[src/rtl/lane_permute_engine_pkg.sv]
// Shared constants, FSM state type and the 5x5 cell permutation used by the
// lane permute engine and anything that needs to model it.
package lane_permute_engine_pkg;

  localparam int DIM     = 5;
  localparam int N_CELLS = DIM * DIM;

  typedef enum logic [1:0] {
    IDLE = 2'd0,
    RUN  = 2'd1,
    DONE = 2'd2
  } pe_state_e;

  // Destination cell of cell i under one forward round; cell 12 maps to itself.
  function automatic int pi_dst(input int i);
    int x, y, xp, yp, nx, ny;
    x  = i % DIM;
    y  = i / DIM;
    xp = (x + 3) % DIM;
    yp = (y + 3) % DIM;
    nx = (yp + 2) % DIM;
    ny = (((2 * xp + 3 * yp) % DIM) + 2) % DIM;
    return DIM * ny + nx;
  endfunction

endpackage

[src/rtl/lane_permute_engine_counter.sv]
// Loadable down-counter used as the per-transaction round counter.
module lane_permute_engine_counter #(
  parameter int WIDTH = 5
) (
  input  logic             clk,
  input  logic             rst,
  input  logic             ld_i,
  input  logic [WIDTH-1:0] ld_val_i,
  input  logic             dn_i,
  output logic [WIDTH-1:0] cnt_o
);

  logic [WIDTH-1:0] cnt_q, cnt_d;

  always_comb begin
    cnt_d = cnt_q;
    if (ld_i)                    cnt_d = ld_val_i;
    else if (dn_i && cnt_q != '0) cnt_d = cnt_q - 1'b1;
  end

  always_ff @(posedge clk) begin
    if (rst) cnt_q <= '0;
    else     cnt_q <= cnt_d;
  end

  assign cnt_o = cnt_q;

endmodule

[src/rtl/lane_permute_engine_pi_map.sv]
// One round of the cell permutation, forward or inverse; pure wiring plus a
// 2:1 select, so it adds only a mux level to the round path.
module lane_pi_map
  import lane_permute_engine_pkg::*;
#(
  parameter int W = 1
) (
  input  logic [N_CELLS*W-1:0] cur,
  input  logic                 inverse,
  output logic [N_CELLS*W-1:0] next
);

  logic [N_CELLS-1:0][W-1:0] cur_c;
  logic [N_CELLS-1:0][W-1:0] fwd;
  logic [N_CELLS-1:0][W-1:0] inv;

  assign cur_c = cur;

  for (genvar i = 0; i < N_CELLS; i++) begin : g_cell
    localparam int D = pi_dst(i);
    assign fwd[D] = cur_c[i];
    assign inv[i] = cur_c[D];
  end

  assign next = inverse ? inv : fwd;

endmodule

[src/rtl/lane_permute_engine.sv]
// Multi-round 5x5 lane permutation engine: accept a state, apply R rounds of
// the forward/inverse map one per clock, then hold the result until taken.
module lane_permute_engine
  import lane_permute_engine_pkg::*;
#(
  parameter  int W          = 1,
  parameter  int MAX_ROUNDS = 24,
  localparam int RW         = $clog2(MAX_ROUNDS + 1)
) (
  input  logic                 clk,
  input  logic                 rst,
  input  logic                 in_valid,
  output logic                 in_ready,
  input  logic [N_CELLS*W-1:0] in_data,
  input  logic [RW-1:0]        in_rounds,
  input  logic                 in_inverse,
  output logic                 out_valid,
  input  logic                 out_ready,
  output logic [N_CELLS*W-1:0] out_data,
  output logic                 busy
);

  pe_state_e             st_q;
  logic [N_CELLS*W-1:0]  data_q;
  logic                  inv_q;
  logic [N_CELLS*W-1:0]  mapped;
  logic [RW-1:0]         rounds_clamped;
  logic [RW-1:0]         cnt;
  logic                  accept;

  assign rounds_clamped = (in_rounds > RW'(MAX_ROUNDS)) ? RW'(MAX_ROUNDS) : in_rounds;
  assign accept         = (st_q == IDLE) && in_valid;

  lane_pi_map #(.W(W)) u_map (
    .cur     (data_q),
    .inverse (inv_q),
    .next    (mapped)
  );

  lane_permute_engine_counter #(.WIDTH(RW)) u_rounds (
    .clk      (clk),
    .rst      (rst),
    .ld_i     (accept),
    .ld_val_i (rounds_clamped),
    .dn_i     (st_q == RUN),
    .cnt_o    (cnt)
  );

  always_ff @(posedge clk) begin
    if (rst) begin
      st_q   <= IDLE;
      data_q <= '0;
      inv_q  <= 1'b0;
    end else begin
      unique case (st_q)
        IDLE: if (in_valid) begin
          data_q <= in_data;
          inv_q  <= in_inverse;
          st_q   <= (rounds_clamped != '0) ? RUN : DONE;
        end
        RUN: begin
          data_q <= mapped;
          if (cnt == RW'(1)) st_q <= DONE;
        end
        DONE: if (out_ready) st_q <= IDLE;
        default: st_q <= IDLE;
      endcase
    end
  end

  // Outputs decode only registered state; out_data is zero outside DONE.
  assign in_ready  = (st_q == IDLE);
  assign out_valid = (st_q == DONE);
  assign busy      = (st_q == RUN) || (st_q == DONE);
  assign out_data  = (st_q == DONE) ? data_q : '0;

endmodule

[config.mk]
export PLATFORM = ihp-sg13g2
export DESIGN_NAME = lane_permute_engine
export DESIGN_NICKNAME = d
export VERILOG_FILES = /design/src/rtl/lane_permute_engine_pkg.sv /design/src/rtl/lane_permute_engine_counter.sv /design/src/rtl/lane_permute_engine_pi_map.sv /design/src/rtl/lane_permute_engine.sv
export SDC_FILE = /design/constraint.sdc
export NUM_CORES = 1
export LEC_CHECK = 0
export BUFFER_PORTS_ARGS = -buffer_cell sg13g2_buf_4
export CORE_ASPECT_RATIO = 1.75
export CORE_UTILIZATION = 55
export CTS_CLUSTER_SIZE = 8
export DETAILED_ROUTE_END_ITERATION = 7
export HOLD_SLACK_MARGIN = 0.06
export PLACE_DENSITY = 0.93
export SLEW_MARGIN = 25
export SYNTH_ARGS = -nofsm -noshare
export SYNTH_HDL_FRONTEND = slang
export SYNTH_SLANG_ARGS = --single-unit
[constraint.sdc]
create_clock -name clk -period 1.6 [get_ports clk]
set_input_delay 0.08 -clock clk [delete_from_list [all_inputs] [get_ports clk]]
set_output_delay 0.08 -clock clk [all_outputs]
set_load 0.03 [all_outputs]
# Yosys cells after proc, flatten, opt, wreduce, memory -nomap -nowiden
# Cells that the tools add are included.
# classes
n_addsub,1
n_mul,0
n_div,0
n_lt_le_gt_ge,1
n_eq_ne,6
shifts,0
n_mux,12
bitwise_logic,1
n_reduce_logical,12
# ops
operator,n
two-way mux 25 bit,3
one-hot mux 25 bit (2 select lines),1
two-way mux 5 bit,3
nonzero test 5 bit,2
two-way mux 2 bit,4
one-hot mux 2 bit (3 select lines),1
AND reduction 3 bit,2
equality test 5 x 1 -> 1 bit (second input constant),1
greater-than comparator 5 bit (second input constant),1
subtractor 5 x 1 -> 5 bit (second input constant),1
inequality test 2 bit (second input constant),2
AND reduction 2 bit,2
nonzero test 2 bit,2
equality test 2 x 1 -> 1 bit (second input constant),1
equality test 2 bit (second input constant),1
logical AND 1 bit,2
logical NOT 2 bit,1
inequality test 2 x 1 -> 1 bit (second input constant),1
logical OR 1 bit,1
inverter 1 bit,1
# word_totals
reg_bits,33
latch_bits,0
mem_bits_rw,0
romBits,0
out_inout_bits,28
n_memories,0

# Longest topological paths before layout
# Gate-level depths: netlist of run 1.
# logic_depth
depth_word,6
ltp_mapped,6

# Hierarchy
# From an unflattened synthesis of run 1, not the netlist that was laid out.
# unflattened
cells_unflattened,264
area_unflattened_um2,4312.8
# by_module_without_submodules
mod,instances,cells_per_inst,area_each_um2,seq_area_each_um2
lane_permute_engine,1,202,3195.1,1371.7
lane_pi_map,1,28,586.1,0.0
lane_permute_engine_counter,1,34,531.6,244.9

# Worst setup path after synthesis of run 1
# No wires, ideal clock.
# synth_path
path_type,register to output
start,register st_q[1]
end,output out_data[16]
t_arrival_ps,803
setup_slack_ps,717
stages_incl_launch_ff,5
n_path_buf,1
path_cell_list,dfrbpq_1 -> inv_2 -> nor2_2 -> buf_2 -> and2_1
# synth_between
elab_chain_cells,2
# synth_rtl
element,line_no,text
from (decl),lane_permute_engine.sv:23,pe_state_e st_q;
from (signal assigned),lane_permute_engine.sv:59,st_q <= (rounds_clamped != '0) ? RUN : DONE;
equality test 2 bit,--,
net out_valid,lane_permute_engine.sv:17,"output logic out_valid,"
two-way mux 25 bit,lane_permute_engine.sv:75,assign out_data = (st_q == DONE) ? data_q : '0;
to (decl),lane_permute_engine.sv:19,"output logic [N_CELLS*W-1:0] out_data,"
# The timed path passes the listed nets, and every way through them passes these cells.

# Worst setup path after layout of run 1
# layout_path
start,register st_q[0]
end,register u_rounds.cnt_q[4] (netlist: u_rounds.cnt_o[4])
# layout_between
elab_chain_cells,3
# layout_rtl
element,line_no,text
equality test 2 x 1 -> 1 bit or logical NOT 2 bit (tied branches),"lane_permute_engine.sv:45, lane_permute_engine.sv:32",
"logical AND 1 bit, on equally long branches","lane_permute_engine_counter.sv:18, lane_permute_engine.sv:32",
nonzero test 2 bit (no line) or two-way mux 5 bit (tied branches),--,
to (signal assigned),lane_permute_engine_counter.sv:23,else cnt_q <= cnt_d;
to (decl),lane_permute_engine_counter.sv:13,"logic [WIDTH-1:0] cnt_q, cnt_d;"
# Parallel ways exist; a longest one is shown, timed or not.
# A chain may end at the register's enable or synchronous reset.

==> run_summary.xml, run 1 <==
<?xml version="1.0" encoding="UTF-8"?>
<metrics>
  <group name="worst_hold_path">
    <metric name="hold_start" unit="">out_ready</metric>
    <metric name="timing.hold.worst.class" unit="">in -&gt; reg</metric>
    <metric name="hold_depth" unit="">4</metric>
    <metric name="hold_end" unit="">st_q[1]</metric>
  </group>
  <group name="placed_design">
    <metric name="dpl.hpwl" unit="mm">7.25</metric>
    <metric name="port_buffers" unit="">62</metric>
    <metric name="postPlaceCellArea" unit="mm^2">0.00494</metric>
    <metric name="gp_congestion" unit="">0.541</metric>
  </group>
  <group name="job">
    <metric name="number_of_max_cap_violations" unit="">0</metric>
  </group>
  <group name="route">
    <metric name="drc" unit="">0</metric>
    <metric name="drt_iter0_drc" unit="">287</metric>
    <metric name="detail_route.vias_per_cell" unit="">5.98</metric>
    <metric name="vias" unit="">2122</metric>
    <metric name="wirelength_metal2" unit="mm">5.05</metric>
    <metric name="drt-wirelength-per-cell" unit="um">25.6</metric>
    <metric name="final_antenna_net_count" unit="">0</metric>
    <metric name="drt_first_pass_iters" unit="">4</metric>
    <metric name="detail_route.wirelength" unit="mm">9.10</metric>
    <metric name="detailroute.wirelength.metal4" unit="um">615</metric>
    <metric name="wl_metal3" unit="mm">3.44</metric>
  </group>
  <group name="synthesis">
    <metric name="dominant_cells_by_area_after_synthesis" unit="">sg13g2_dfrbpq_1 41%, sg13g2_mux2_1 11%, sg13g2_a221oi_1 9.9%</metric>
    <metric name="synth.cells.most_frequent" unit="">33 x sg13g2_dfrbpq_1, 27 x sg13g2_a221oi_1, 27 x sg13g2_and2_1, 27 x sg13g2_nor3_1, 26 x sg13g2_nor2_1</metric>
    <metric name="netlist.area_leader.share" unit="%">40.9</metric>
    <metric name="synth-seq-area-share" unit="%">40.9</metric>
    <metric name="syn_warnings" unit="">1</metric>
    <metric name="synth-seq-cells" unit="">33</metric>
    <metric name="synthCells" unit="">233</metric>
    <metric name="synth_flop_cell" unit="">sg13g2_dfrbpq_1</metric>
    <metric name="yosysTopAreaCell" unit="">sg13g2_dfrbpq_1</metric>
    <metric name="synthDistinctLibCells" unit="">35</metric>
    <metric name="netlist_area" unit="mm^2">0.00396</metric>
    <metric name="syn-mean-instance-area" unit="um^2">17.0</metric>
    <metric name="synthMostInstantiatedCell" unit="">sg13g2_dfrbpq_1</metric>
  </group>
  <group name="clocking">
    <metric name="tritoncts_buffer_count" unit="">9</metric>
    <metric name="clkTransAtPathRegs" unit="ns">0.04</metric>
    <metric name="numClockSinks" unit="">33</metric>
    <metric name="insertion_delay" unit="ns">0.22</metric>
    <metric name="cts-htree-levels" unit="">3</metric>
    <metric name="cts_tree" unit="">built</metric>
    <metric name="clockBufferDepth" unit="">2</metric>
    <metric name="cts.root.buffer_cell" unit="">sg13g2_buf_4</metric>
    <metric name="cts_post_setup_buffers_inserted" unit="">0</metric>
  </group>
  <group name="timing">
    <metric name="maxSlewHeadroom" unit="%">86.6</metric>
    <metric name="final.period_utilization" unit="%">93.2</metric>
    <metric name="pins_over_their_fanout_limit" unit="">0</metric>
    <metric name="skew" unit="ns">0.00336</metric>
    <metric name="final.setup.tns" unit="ns">0</metric>
    <metric name="number_of_endpoints_failing_setup_at_the_final_stage" unit="">0</metric>
    <metric name="fmaxAchievable" unit="MHz">670</metric>
    <metric name="worst-slew-pin-transition" unit="ns">0.337</metric>
    <metric name="grt_setup_unrepaired" unit="">no</metric>
    <metric name="finalHoldViolations" unit="">0</metric>
    <metric name="finalWorstPathRequiredPeriod" unit="ns">1.49</metric>
    <metric name="timing_max_transition_violations_final" unit="">0</metric>
  </group>
  <group name="worst_setup_path">
    <metric name="critical_path.max_fanout" unit="">8</metric>
    <metric name="critPathSlowestCell" unit="">sg13g2_dlygate4sd3_1</metric>
    <metric name="worst_path_largest_cell_delay" unit="ns">0.37</metric>
    <metric name="timing.critical_path.from_type" unit="">flip-flop</metric>
    <metric name="critPathCaptureType" unit="">flip-flop</metric>
    <metric name="r2r_slack" unit="ns">0.11</metric>
    <metric name="ws_path_type" unit="">reg -&gt; reg</metric>
    <metric name="regToRegEndpoint" unit="">u_rounds.cnt_o[4]</metric>
    <metric name="cp_data_required_time" unit="ns">1.71</metric>
    <metric name="reg2reg_depth" unit="">6</metric>
    <metric name="worst-endpoint-arrival" unit="ns">1.60</metric>
    <metric name="r2r-start" unit="">st_q[0]</metric>
    <metric name="cp_cell_sequence" unit="">buf_2 &gt; nand2b_2 &gt; nor4_1 &gt; nand3b_1 &gt; a21oi_1 &gt; dlygate4sd3_1</metric>
  </group>
  <group name="grt">
    <metric name="grt.overflow.total" unit="">0</metric>
    <metric name="grt_pass1_vias" unit="">2193</metric>
    <metric name="grtUsageTotal" unit="%">9.29</metric>
    <metric name="grt_first_pass_wirelength" unit="mm">14.6</metric>
    <metric name="initial_antenna_violation_count" unit="">0</metric>
    <metric name="grt_max_degree" unit="">9</metric>
  </group>
  <group name="power_and_ir_drop">
    <metric name="power.ir.vdd_worst" unit="mV">4.30</metric>
    <metric name="power.share.switching" unit="%">22.7</metric>
    <metric name="net-switching-power" unit="uW">487</metric>
    <metric name="share_clk_of_total_power" unit="%">19.5</metric>
    <metric name="combPwrFrac" unit="%">19.9</metric>
    <metric name="pwr-share-seq" unit="%">60.5</metric>
    <metric name="internal_power" unit="mW">1.66</metric>
    <metric name="leakage" unit="nW">149</metric>
    <metric name="power.density_cell_area" unit="mW/mm^2">412</metric>
    <metric name="total_power" unit="mW">2.15</metric>
  </group>
  <group name="floorplan">
    <metric name="placeableCoreArea" unit="mm^2">0.00700</metric>
    <metric name="die_width" unit="um">99.1</metric>
    <metric name="floorplan_row_count" unit="">29</metric>
    <metric name="tapCellCount" unit="">0</metric>
    <metric name="floorplan.die_area" unit="mm^2">0.0146</metric>
    <metric name="ioPinCount" unit="">63</metric>
    <metric name="fp.dieH" unit="um">147</metric>
    <metric name="floorplan.initialDensity" unit="%">56.5</metric>
  </group>
  <group name="final_layout">
    <metric name="area_growth_syn_to_fin" unit="%">32.1</metric>
    <metric name="antenna_cells_inserted" unit="">0</metric>
    <metric name="drive_above_1_share" unit="%">23.1</metric>
    <metric name="num-nets-final" unit="">385</metric>
    <metric name="final_area" unit="mm^2">0.00522</metric>
  </group>
  <group name="run_status">
    <metric name="outcome" unit="">finished, final reports clean</metric>
  </group>
</metrics>
==> cell usage in the layout (no fill, tap or decap), types with 2 or more instances in the layout <==
cell type              n
sg13g2_buf_4          71
sg13g2_dfrbpq_1       33
sg13g2_tiehi          33
sg13g2_and2_1         27
sg13g2_a221oi_1       27
sg13g2_nor3_1         27
sg13g2_nor2_1         26
sg13g2_mux2_1         24
sg13g2_buf_1          24
sg13g2_inv_1           9
sg13g2_a21oi_1         7
sg13g2_dlygate4sd3_1   7
sg13g2_nand2_1         6
sg13g2_o21ai_1         4
sg13g2_nor4_1          4
sg13g2_nand2b_1        3
sg13g2_nor2b_1         3
sg13g2_nor2_2          2
sg13g2_or2_1           2
sg13g2_a22oi_1         2
==> flip-flops by register name (all words and copies together) (netlist names) <==
signal and count:
data_q 25, u_rounds.cnt_o 5, st_q 2, inv_q 1
==> logic make-up (layout without fill, tap and decap cells) <==
| logic type | Yosys count | count (layout) | synth area share [%] |
|---|---|---|---|
| AO/OA/AOI/OAI | 42 | 42 | 13.7 |
| buffers and inverters | 24 | 114 | 9.68 |
| flip-flops | 33 | 33 | 40.9 |
| multiplexers | 24 | 24 | 11.0 |
| other | 1 | 33 | 0.183 |
| AND/OR/NAND/NOR | 109 | 109 | 24.6 |
==> timing repair <==
action                     4_1_cts  5_1_grt
hold buffers                     6        1
setup endpoints to repair        0        1
gates resized for setup          0        1
hold endpoints to repair         6        1
==> routing by layer <==
layer   GRT usage, %  vias to the layer above  part of all wire, %
Metal1             -                     1082                    -
Metal2          25.9                      947                   55
Metal3          12.0                       93                   38
Metal4         0.718                        0                  6.8
Metal5             0                        -                    0
==> worst max path at each step <==
| stage | start | to |
|---|---|---|
| floorplan | st_q[1] | out_data[16] |
| global placement | st_q[0] | out_data[7] |
| detailed placement | st_q[0] | u_rounds.cnt_o[3] |
| CTS | st_q[0] | u_rounds.cnt_o[4] |
| global route | st_q[0] | u_rounds.cnt_o[4] |
| finish | st_q[0] | u_rounds.cnt_o[4] |
==> power by group through the flow <==
| stage | Clock (mW) | Sequential [mW] | Combinational, mW |
|---|---|---|---|
| floorplan | 0 | 1.28 | 0.337 |
| global placement | 0 | 1.31 | 0.396 |
| detailed placement | 0 | 1.31 | 0.408 |
| CTS | 0.430 | 1.30 | 0.421 |
| global route | 0.475 | 1.31 | 0.471 |
| finish | 0.420 | 1.30 | 0.428 |
==> metrics by stage <==
step / setup slack [ns] / hold WS [ns] / cells / utilization (%)
final: 0.108 / 0.0953 / 355 / 74.6
after global routing: 0.0387 / 0.0837 / 355 / 74.6
after CTS: 0.0640 / 0.0721 / 354 / 74.4
after detailed placement: 0.402 / 0.235 / 332 / 70.6
after global placement: 0.437 / 0.236 / 332 / 70.6
after floorplan: 0.717 / 0.186 / 265 / -
==> layout make-up <==
| cell class | count | area, um^2 |
|---|---|---|
| clock buffer | 9 | 131 |
| clock inverter | 7 | 38.1 |
| fill | 315 | 1770 |
| inverter | 4 | 52.6 |
| multi-input combinational | 175 | 1950 |
| sequential | 33 | 1620 |
| tie | 33 | 240 |
| timing repair buffer | 94 | 1200 |
==> worst max-delay path, delay by kind of cell, from the launching register on <==
family / cells / cell delay [ns]
DFF: 1 / 0.31
buffers and inverters: 2 / 0.56
and+or+nand+nor: 3 / 0.45
AOI/OAI and AO/OA: 1 / 0.06
Power figures use the tool's default switching activity.
==> run 2, diff against run 1 <==
--- a/config.mk
+++ b/config.mk
@@ -11,7 +11,8 @@
 export CTS_CLUSTER_SIZE = 8
 export DETAILED_ROUTE_END_ITERATION = 7
 export HOLD_SLACK_MARGIN = 0.06
-export PLACE_DENSITY = 0.93
+export MAX_ROUTING_LAYER = Metal4
+export PLACE_DENSITY = 0.86
 export SLEW_MARGIN = 25
 export SYNTH_ARGS = -nofsm -noshare
 export SYNTH_HDL_FRONTEND = slang
==> run_summary.xml, run 2 (synthesis gave the netlist of run 1 again) <==
<?xml version="1.0" encoding="UTF-8"?>
<metrics>
  <group name="route">
    <metric name="drt-wirelength-per-cell" unit="um">25.1</metric>
    <metric name="detail_route.vias_per_cell" unit="">6.00</metric>
    <metric name="drt_first_pass_iters" unit="">4</metric>
    <metric name="drc" unit="">0</metric>
    <metric name="vias" unit="">2135</metric>
    <metric name="detail_route.wirelength" unit="mm">8.92</metric>
    <metric name="drt_iter0_drc" unit="">169</metric>
    <metric name="final_antenna_net_count" unit="">0</metric>
  </group>
  <group name="power_and_ir_drop">
    <metric name="power.density_cell_area" unit="mW/mm^2">411</metric>
    <metric name="total_power" unit="mW">2.15</metric>
    <metric name="leakage" unit="nW">150</metric>
    <metric name="power.ir.vdd_worst" unit="mV">4.50</metric>
  </group>
  <group name="grt">
    <metric name="grt_max_degree" unit="">9</metric>
    <metric name="grt_first_pass_wirelength" unit="mm">14.3</metric>
    <metric name="initial_antenna_violation_count" unit="">0</metric>
    <metric name="grtUsageTotal" unit="%">12.7</metric>
    <metric name="grt.overflow.total" unit="">0</metric>
    <metric name="grt_pass1_vias" unit="">2105</metric>
  </group>
  <group name="worst_setup_path">
    <metric name="critical_path.max_fanout" unit="">8</metric>
    <metric name="worst-endpoint-arrival" unit="ns">1.34</metric>
    <metric name="path_buf_inv" unit="">4</metric>
    <metric name="ws_path_type" unit="">reg -&gt; out</metric>
    <metric name="critPathSlowestCell" unit="">sg13g2_dfrbpq_1</metric>
    <metric name="cp_data_required_time" unit="ns">1.52</metric>
    <metric name="critPathCaptureType" unit="">output port</metric>
    <metric name="cell_type_group_with_the_largest_total_delay_on_the_critical_path" unit="">buffers and inverters</metric>
    <metric name="timing.critical_path.from_type" unit="">flip-flop</metric>
    <metric name="worst_path_largest_cell_delay" unit="ns">0.28</metric>
    <metric name="r2r_slack" unit="ns">0.41</metric>
    <metric name="reg2reg_depth" unit="">5</metric>
    <metric name="crit_path_frequent_cell" unit="">sg13g2_buf_1</metric>
    <metric name="regToRegEndpoint" unit="">u_rounds.cnt_o[3]</metric>
    <metric name="r2r-start" unit="">st_q[0]</metric>
    <metric name="cp_cell_sequence" unit="">buf_1 &gt; nor2_2 &gt; buf_1 &gt; buf_2 &gt; and2_1 &gt; buf_4</metric>
  </group>
  <group name="clocking">
    <metric name="tritoncts_buffer_count" unit="">9</metric>
    <metric name="cts-htree-levels" unit="">3</metric>
    <metric name="clkTransAtPathRegs" unit="ns">0.04</metric>
    <metric name="numClockSinks" unit="">33</metric>
    <metric name="cts.root.buffer_cell" unit="">sg13g2_buf_4</metric>
    <metric name="insertion_delay" unit="ns">0.22</metric>
    <metric name="cts_post_setup_buffers_inserted" unit="">0</metric>
    <metric name="clockBufferDepth" unit="">2</metric>
    <metric name="cts_tree" unit="">built</metric>
  </group>
  <group name="placed_design">
    <metric name="dpl.hpwl" unit="mm">7.09</metric>
    <metric name="postPlaceCellArea" unit="mm^2">0.00496</metric>
    <metric name="placed_cells" unit="">334</metric>
    <metric name="port_buffers" unit="">62</metric>
    <metric name="gp_congestion" unit="">0.624</metric>
    <metric name="pre_cts_slack" unit="ns">0.375</metric>
  </group>
  <group name="worst_hold_path">
    <metric name="hold_end" unit="">u_rounds.cnt_o[2]</metric>
    <metric name="hold_depth" unit="">3</metric>
    <metric name="timing.hold.worst.class" unit="">in -&gt; reg</metric>
    <metric name="hold_start" unit="">in_rounds[2]</metric>
  </group>
  <group name="timing">
    <metric name="number_of_endpoints_failing_setup_at_the_final_stage" unit="">0</metric>
    <metric name="maxSlewHeadroom" unit="%">88.4</metric>
    <metric name="skew" unit="ns">0.00692</metric>
    <metric name="grt_setup_unrepaired" unit="">no</metric>
    <metric name="finalHoldViolations" unit="">0</metric>
    <metric name="finalWorstPathRequiredPeriod" unit="ns">1.42</metric>
    <metric name="final.setup.tns" unit="ns">0</metric>
    <metric name="final.setup.worst_slack" unit="ns">0.185</metric>
    <metric name="pins_over_their_fanout_limit" unit="">0</metric>
    <metric name="worst-slew-pin-transition" unit="ns">0.291</metric>
    <metric name="final.period_utilization" unit="%">88.5</metric>
    <metric name="timing_max_transition_violations_final" unit="">0</metric>
    <metric name="fmaxAchievable" unit="MHz">707</metric>
    <metric name="worst_hold_slack" unit="ns">0.0866</metric>
  </group>
  <group name="floorplan">
    <metric name="floorplan.initialDensity" unit="%">56.5</metric>
    <metric name="placeableCoreArea" unit="mm^2">0.00700</metric>
    <metric name="floorplan.die_area" unit="mm^2">0.0146</metric>
    <metric name="floorplan_row_count" unit="">29</metric>
    <metric name="die_width" unit="um">99.1</metric>
    <metric name="tapCellCount" unit="">0</metric>
    <metric name="fp.dieH" unit="um">147</metric>
    <metric name="ioPinCount" unit="">63</metric>
  </group>
  <group name="final_layout">
    <metric name="largest_reg_flops" unit="">25</metric>
    <metric name="final_area" unit="mm^2">0.00522</metric>
    <metric name="layout.cells.non_filler" unit="">356</metric>
    <metric name="largest_register" unit="">data_q</metric>
    <metric name="antenna_cells_inserted" unit="">0</metric>
    <metric name="nFillCells" unit="">321</metric>
    <metric name="multiInputGateArea" unit="mm^2">0.00195</metric>
    <metric name="final-seq-area" unit="mm^2">0.00162</metric>
    <metric name="drive_above_1_share" unit="%">23.3</metric>
    <metric name="most_common_library_cell_in_the_layout_ignoring_fill_and_taps" unit="">sg13g2_buf_4</metric>
    <metric name="most-common-layout-cells" unit="">71 x sg13g2_buf_4, 33 x sg13g2_dfrbpq_1, 33 x sg13g2_tiehi</metric>
    <metric name="final_core_utilization" unit="%">74.6</metric>
    <metric name="area_growth_syn_to_fin" unit="%">32.1</metric>
    <metric name="num-nets-final" unit="">386</metric>
  </group>
  <group name="run_status">
    <metric name="outcome" unit="">finished, final reports clean</metric>
  </group>
  <group name="job">
    <metric name="number_of_max_cap_violations" unit="">0</metric>
  </group>
</metrics>
-- run 2: cell count changes in the layout (fill, tap and decap cells not counted) --
cell,before,now
sg13g2_buf_1,24,25
sg13g2_buf_2,1,2
sg13g2_dlygate4sd3_1,7,6
-- run 2: how the worst max path moves through the flow --
stage                     depth (start not counted)      endpoint    start  slack, ns
final                                             6  out_data[16]  st_q[0]       0.18
after global routing                              6  out_data[15]  st_q[0]       0.07
after floorplan                                   4  out_data[16]  st_q[1]       0.72
after detailed placement                          6  out_data[16]  st_q[0]       0.37
after CTS                                         6  out_data[16]  st_q[0]       0.12
after global placement                            6   out_data[6]  st_q[0]       0.43
-- run 2: area by class of cell --
type                            count  share of cell area, %
Multi-Input combinational cell    175                   37.3
Clock inverter                      7                  0.729
Timing Repair Buffer               95                   22.9
Inverter                            4                   1.01
Sequential cell                    33                   30.9
Tie cell                           33                   4.58
Clock buffer                        9                   2.50
-- run 2: layer usage --
layer | global-route usage, % | wire length [um]
Metal2 | 26.3 | 4850
Metal3 | 11.4 | 3370
Metal4 | 0.555 | 702
Metal5 | - | 0
-- run 2: worst register-to-register path: cells and delay by family, from the launching register on --
kind | cells | stage delay [ns]
simple gates | 2 | 0.30
buf+inv | 1 | 0.21
flops | 1 | 0.31
compound gates | 2 | 0.22
-- run 2: what timing repair did --
item | CTS | global route
gates resized for setup | 0 | 1
hold buffers | 6 | 0
endpoints found under the setup margin | 0 | 1
endpoints found under the hold margin | 7 | 0
-- run 2: power breakdown --
part	internal (mW)	switching (mW)	total, mW
combinational	0.213	0.211	0.424
sequential	1.23	0.0697	1.30
clock	0.219	0.207	0.426
total	1.66	0.487	2.15
==> run 3, diff against run 2 <==
--- a/config.mk
+++ b/config.mk
@@ -5,6 +5,7 @@
 export SDC_FILE = /design/constraint.sdc
 export NUM_CORES = 1
 export LEC_CHECK = 0
+export ABC_AREA = 1
 export BUFFER_PORTS_ARGS = -buffer_cell sg13g2_buf_4
 export CORE_ASPECT_RATIO = 1.75
 export CORE_UTILIZATION = 55
==> run_summary.xml, run 3 <==
<?xml version="1.0" encoding="UTF-8"?>
<metrics>
  <group name="run_status">
    <metric name="outcome" unit="">finished, final reports clean</metric>
  </group>
  <group name="floorplan">
    <metric name="placeableCoreArea" unit="mm^2">0.00660</metric>
    <metric name="fp.dieH" unit="um">145</metric>
    <metric name="floorplan.initialDensity" unit="%">57.6</metric>
    <metric name="ioPinCount" unit="">63</metric>
    <metric name="die_width" unit="um">97.8</metric>
    <metric name="floorplan.die_area" unit="mm^2">0.0142</metric>
    <metric name="tapCellCount" unit="">0</metric>
    <metric name="floorplan_row_count" unit="">28</metric>
  </group>
  <group name="worst_hold_path">
    <metric name="timing.hold.worst.class" unit="">in -&gt; reg</metric>
  </group>
  <group name="clocking">
    <metric name="cts.root.buffer_cell" unit="">sg13g2_buf_4</metric>
    <metric name="clockBufferDepth" unit="">2</metric>
    <metric name="quantity_of_hold_fixing_buffers_added_after_cts" unit="">8</metric>
    <metric name="clkTransAtPathRegs" unit="ns">0.04</metric>
    <metric name="cts-htree-levels" unit="">3</metric>
    <metric name="post_cts.resized_instances" unit="">0</metric>
    <metric name="cts_tree" unit="">built</metric>
    <metric name="numClockSinks" unit="">33</metric>
    <metric name="insertion_delay" unit="ns">0.23</metric>
    <metric name="cts_post_setup_buffers_inserted" unit="">0</metric>
    <metric name="tritoncts_buffer_count" unit="">9</metric>
  </group>
  <group name="timing">
    <metric name="skew" unit="ns">0.00842</metric>
    <metric name="timing_max_transition_violations_final" unit="">0</metric>
    <metric name="maxSlewHeadroom" unit="%">92.7</metric>
    <metric name="number_of_endpoints_failing_setup_at_the_final_stage" unit="">0</metric>
    <metric name="final.setup.tns" unit="ns">0</metric>
    <metric name="worst-slew-pin-transition" unit="ns">0.182</metric>
    <metric name="final.period_utilization" unit="%">80.9</metric>
    <metric name="grt_setup_unrepaired" unit="">no</metric>
    <metric name="fmaxAchievable" unit="MHz">773</metric>
    <metric name="finalHoldViolations" unit="">0</metric>
    <metric name="finalWorstPathRequiredPeriod" unit="ns">1.29</metric>
    <metric name="pins_over_their_fanout_limit" unit="">0</metric>
  </group>
  <group name="synthesis">
    <metric name="netlist_area" unit="mm^2">0.00380</metric>
    <metric name="synthDistinctLibCells" unit="">22</metric>
    <metric name="synth-seq-cells" unit="">33</metric>
    <metric name="yosysTopAreaCell" unit="">sg13g2_dfrbpq_1</metric>
    <metric name="syn_warnings" unit="">1</metric>
    <metric name="synthMostInstantiatedCell" unit="">sg13g2_a21oi_1</metric>
    <metric name="syn-mean-instance-area" unit="um^2">13.2</metric>
    <metric name="netlist.area_leader.share" unit="%">42.5</metric>
    <metric name="synth.cells.most_frequent" unit="">67 x sg13g2_a21oi_1, 42 x sg13g2_o21ai_1, 33 x sg13g2_dfrbpq_1, 33 x sg13g2_inv_1</metric>
    <metric name="synth-seq-area-share" unit="%">42.5</metric>
    <metric name="dominant_cells_by_area_after_synthesis" unit="">sg13g2_dfrbpq_1 43%, sg13g2_a21oi_1 16%, sg13g2_o21ai_1 10%</metric>
    <metric name="synth_flop_cell" unit="">sg13g2_dfrbpq_1</metric>
    <metric name="synthCells" unit="">287</metric>
  </group>
  <group name="power_and_ir_drop">
    <metric name="net-switching-power" unit="mW">1.07</metric>
    <metric name="power.share.switching" unit="%">33.5</metric>
    <metric name="leakage" unit="nW">116</metric>
    <metric name="share_clk_of_total_power" unit="%">13.2</metric>
    <metric name="internal_power" unit="mW">2.13</metric>
    <metric name="power.ir.vdd_worst" unit="mV">5.74</metric>
    <metric name="pwr-share-seq" unit="%">49.4</metric>
    <metric name="combPwrFrac" unit="%">37.4</metric>
    <metric name="power.density_cell_area" unit="mW/mm^2">598</metric>
  </group>
  <group name="final_layout">
    <metric name="final_core_utilization" unit="%">81.0</metric>
    <metric name="most_common_library_cell_in_the_layout_ignoring_fill_and_taps" unit="">sg13g2_buf_4</metric>
    <metric name="antenna_cells_inserted" unit="">0</metric>
    <metric name="largest_register" unit="">data_q</metric>
    <metric name="num-nets-final" unit="">452</metric>
    <metric name="most-common-layout-cells" unit="">71 x sg13g2_buf_4, 67 x sg13g2_a21oi_1, 42 x sg13g2_o21ai_1</metric>
    <metric name="drive_above_1_share" unit="%">19.4</metric>
    <metric name="area_growth_syn_to_fin" unit="%">40.7</metric>
    <metric name="largest_reg_flops" unit="">25</metric>
  </group>
  <group name="grt">
    <metric name="grt_max_degree" unit="">9</metric>
    <metric name="grt_pass1_vias" unit="">2257</metric>
    <metric name="grtUsageTotal" unit="%">12.9</metric>
    <metric name="grt_first_pass_wirelength" unit="mm">14.3</metric>
    <metric name="initial_antenna_violation_count" unit="">0</metric>
    <metric name="grt.overflow.total" unit="">0</metric>
  </group>
  <group name="route">
    <metric name="drt-wirelength-per-cell" unit="um">21.8</metric>
    <metric name="drt_iter0_drc" unit="">284</metric>
    <metric name="detail_route.vias_per_cell" unit="">5.73</metric>
    <metric name="vias" unit="">2419</metric>
    <metric name="final_antenna_net_count" unit="">0</metric>
    <metric name="detail_route.wirelength" unit="mm">9.21</metric>
    <metric name="drc" unit="">0</metric>
    <metric name="drt_first_pass_iters" unit="">4</metric>
  </group>
  <group name="job">
    <metric name="number_of_max_cap_violations" unit="">0</metric>
  </group>
  <group name="worst_setup_path">
    <metric name="ws_path_type" unit="">reg -&gt; out</metric>
    <metric name="worst-endpoint-arrival" unit="ns">1.21</metric>
    <metric name="timing.critical_path.from_type" unit="">flip-flop</metric>
    <metric name="critPathCaptureType" unit="">output port</metric>
    <metric name="critical_path.max_fanout" unit="">8</metric>
    <metric name="cp_data_required_time" unit="ns">1.52</metric>
  </group>
  <group name="placed_design">
    <metric name="dpl.hpwl" unit="mm">7.23</metric>
    <metric name="port_buffers" unit="">62</metric>
    <metric name="gp_congestion" unit="">0.619</metric>
  </group>
</metrics>
-- run 3: cell types whose count changed after synthesis, sizes merged, moves of 24 or more --
cell,change
a21oi,+61
o21ai,+38
inv,+32
and2,-28
a221oi,-27
nor3,-27
mux2,-24
-- run 3: cells by family (layout without fill, tap and decap cells) --
kind of cell | Yosys count | count (layout) | share of synthesized area [%]
other | 1 | 33 | 0.191
buffers and inverters | 57 | 160 | 10.8
XOR/XNOR | 2 | 2 | 0.764
AND/OR/NAND/NOR | 63 | 63 | 13.2
flip-flops | 33 | 33 | 42.5
AO/OA/AOI/OAI | 131 | 131 | 32.5
-- run 3: critical path: stages, from the launching register on --
cell	delay (ns)
sg13g2_dfrbpq_1	0.23
sg13g2_inv_1	0.06
sg13g2_nor2_1	0.14
sg13g2_inv_2	0.14
sg13g2_buf_1	0.17
sg13g2_nor2_1	0.11
sg13g2_buf_4	0.14
-- run 3: power by group through the flow --
stage	clock network, mW	logic [mW]	registers, mW
floorplan	0	0.848	1.55
global placement	0	1.12	1.58
detailed placement	0	1.15	1.59
CTS	0.431	1.17	1.58
global route	0.476	1.32	1.60
finish	0.423	1.20	1.58
-- run 3: path summary, 6_finish.rpt --
| path | start | endpoint | slack (ns) | cells after the start |
|---|---|---|---|---|
| worst min-delay path | in_data[22] | data_q[22] | 0.07 | 3 |
| worst max register to register | st_q[0] | u_rounds.cnt_o[4] | 0.31 | 9 |
| worst min register to register | data_q[12] | data_q[12] | 0.29 | 2 |
| worst max-delay path | st_q[1] | out_data[20] | 0.31 | 6 |
-- run 3: cell type report --
| type | count | area [um^2] |
|---|---|---|
| repair buffers | 108 | 1350 |
| clock buffers | 9 | 131 |
| fillers | 305 | 1260 |
| flip-flops and latches | 33 | 1620 |
| clock inverters | 7 | 38.1 |
| tie cells | 33 | 240 |
| inverters | 36 | 201 |
| multi-input cells | 196 | 1770 |
-- run 3: per-stage QoR --
step	std cells	setup slack (ns)	cell area [um^2]	hold WS (ns)	power, mW
after floorplan	319	0.518	4030	0.133	2.40
after global placement	393	0.569	4970	0.218	2.70
after detailed placement	393	0.509	4970	0.224	2.74
after CTS	417	0.301	5270	0.0619	3.18
after global routing	422	0.139	5350	0.0604	3.40
final	422	0.306	5350	0.0691	3.20
-- run 3: per-layer routing --
metal,global-route usage [%],routed length (um),share of wire (%),vias up
Metal1,-,-,-,1236
Metal2,27.4,5000,54,1056
Metal3,11.6,3420,37,127
Metal4,0,795,8.6,0
Metal5,-,0,0,-
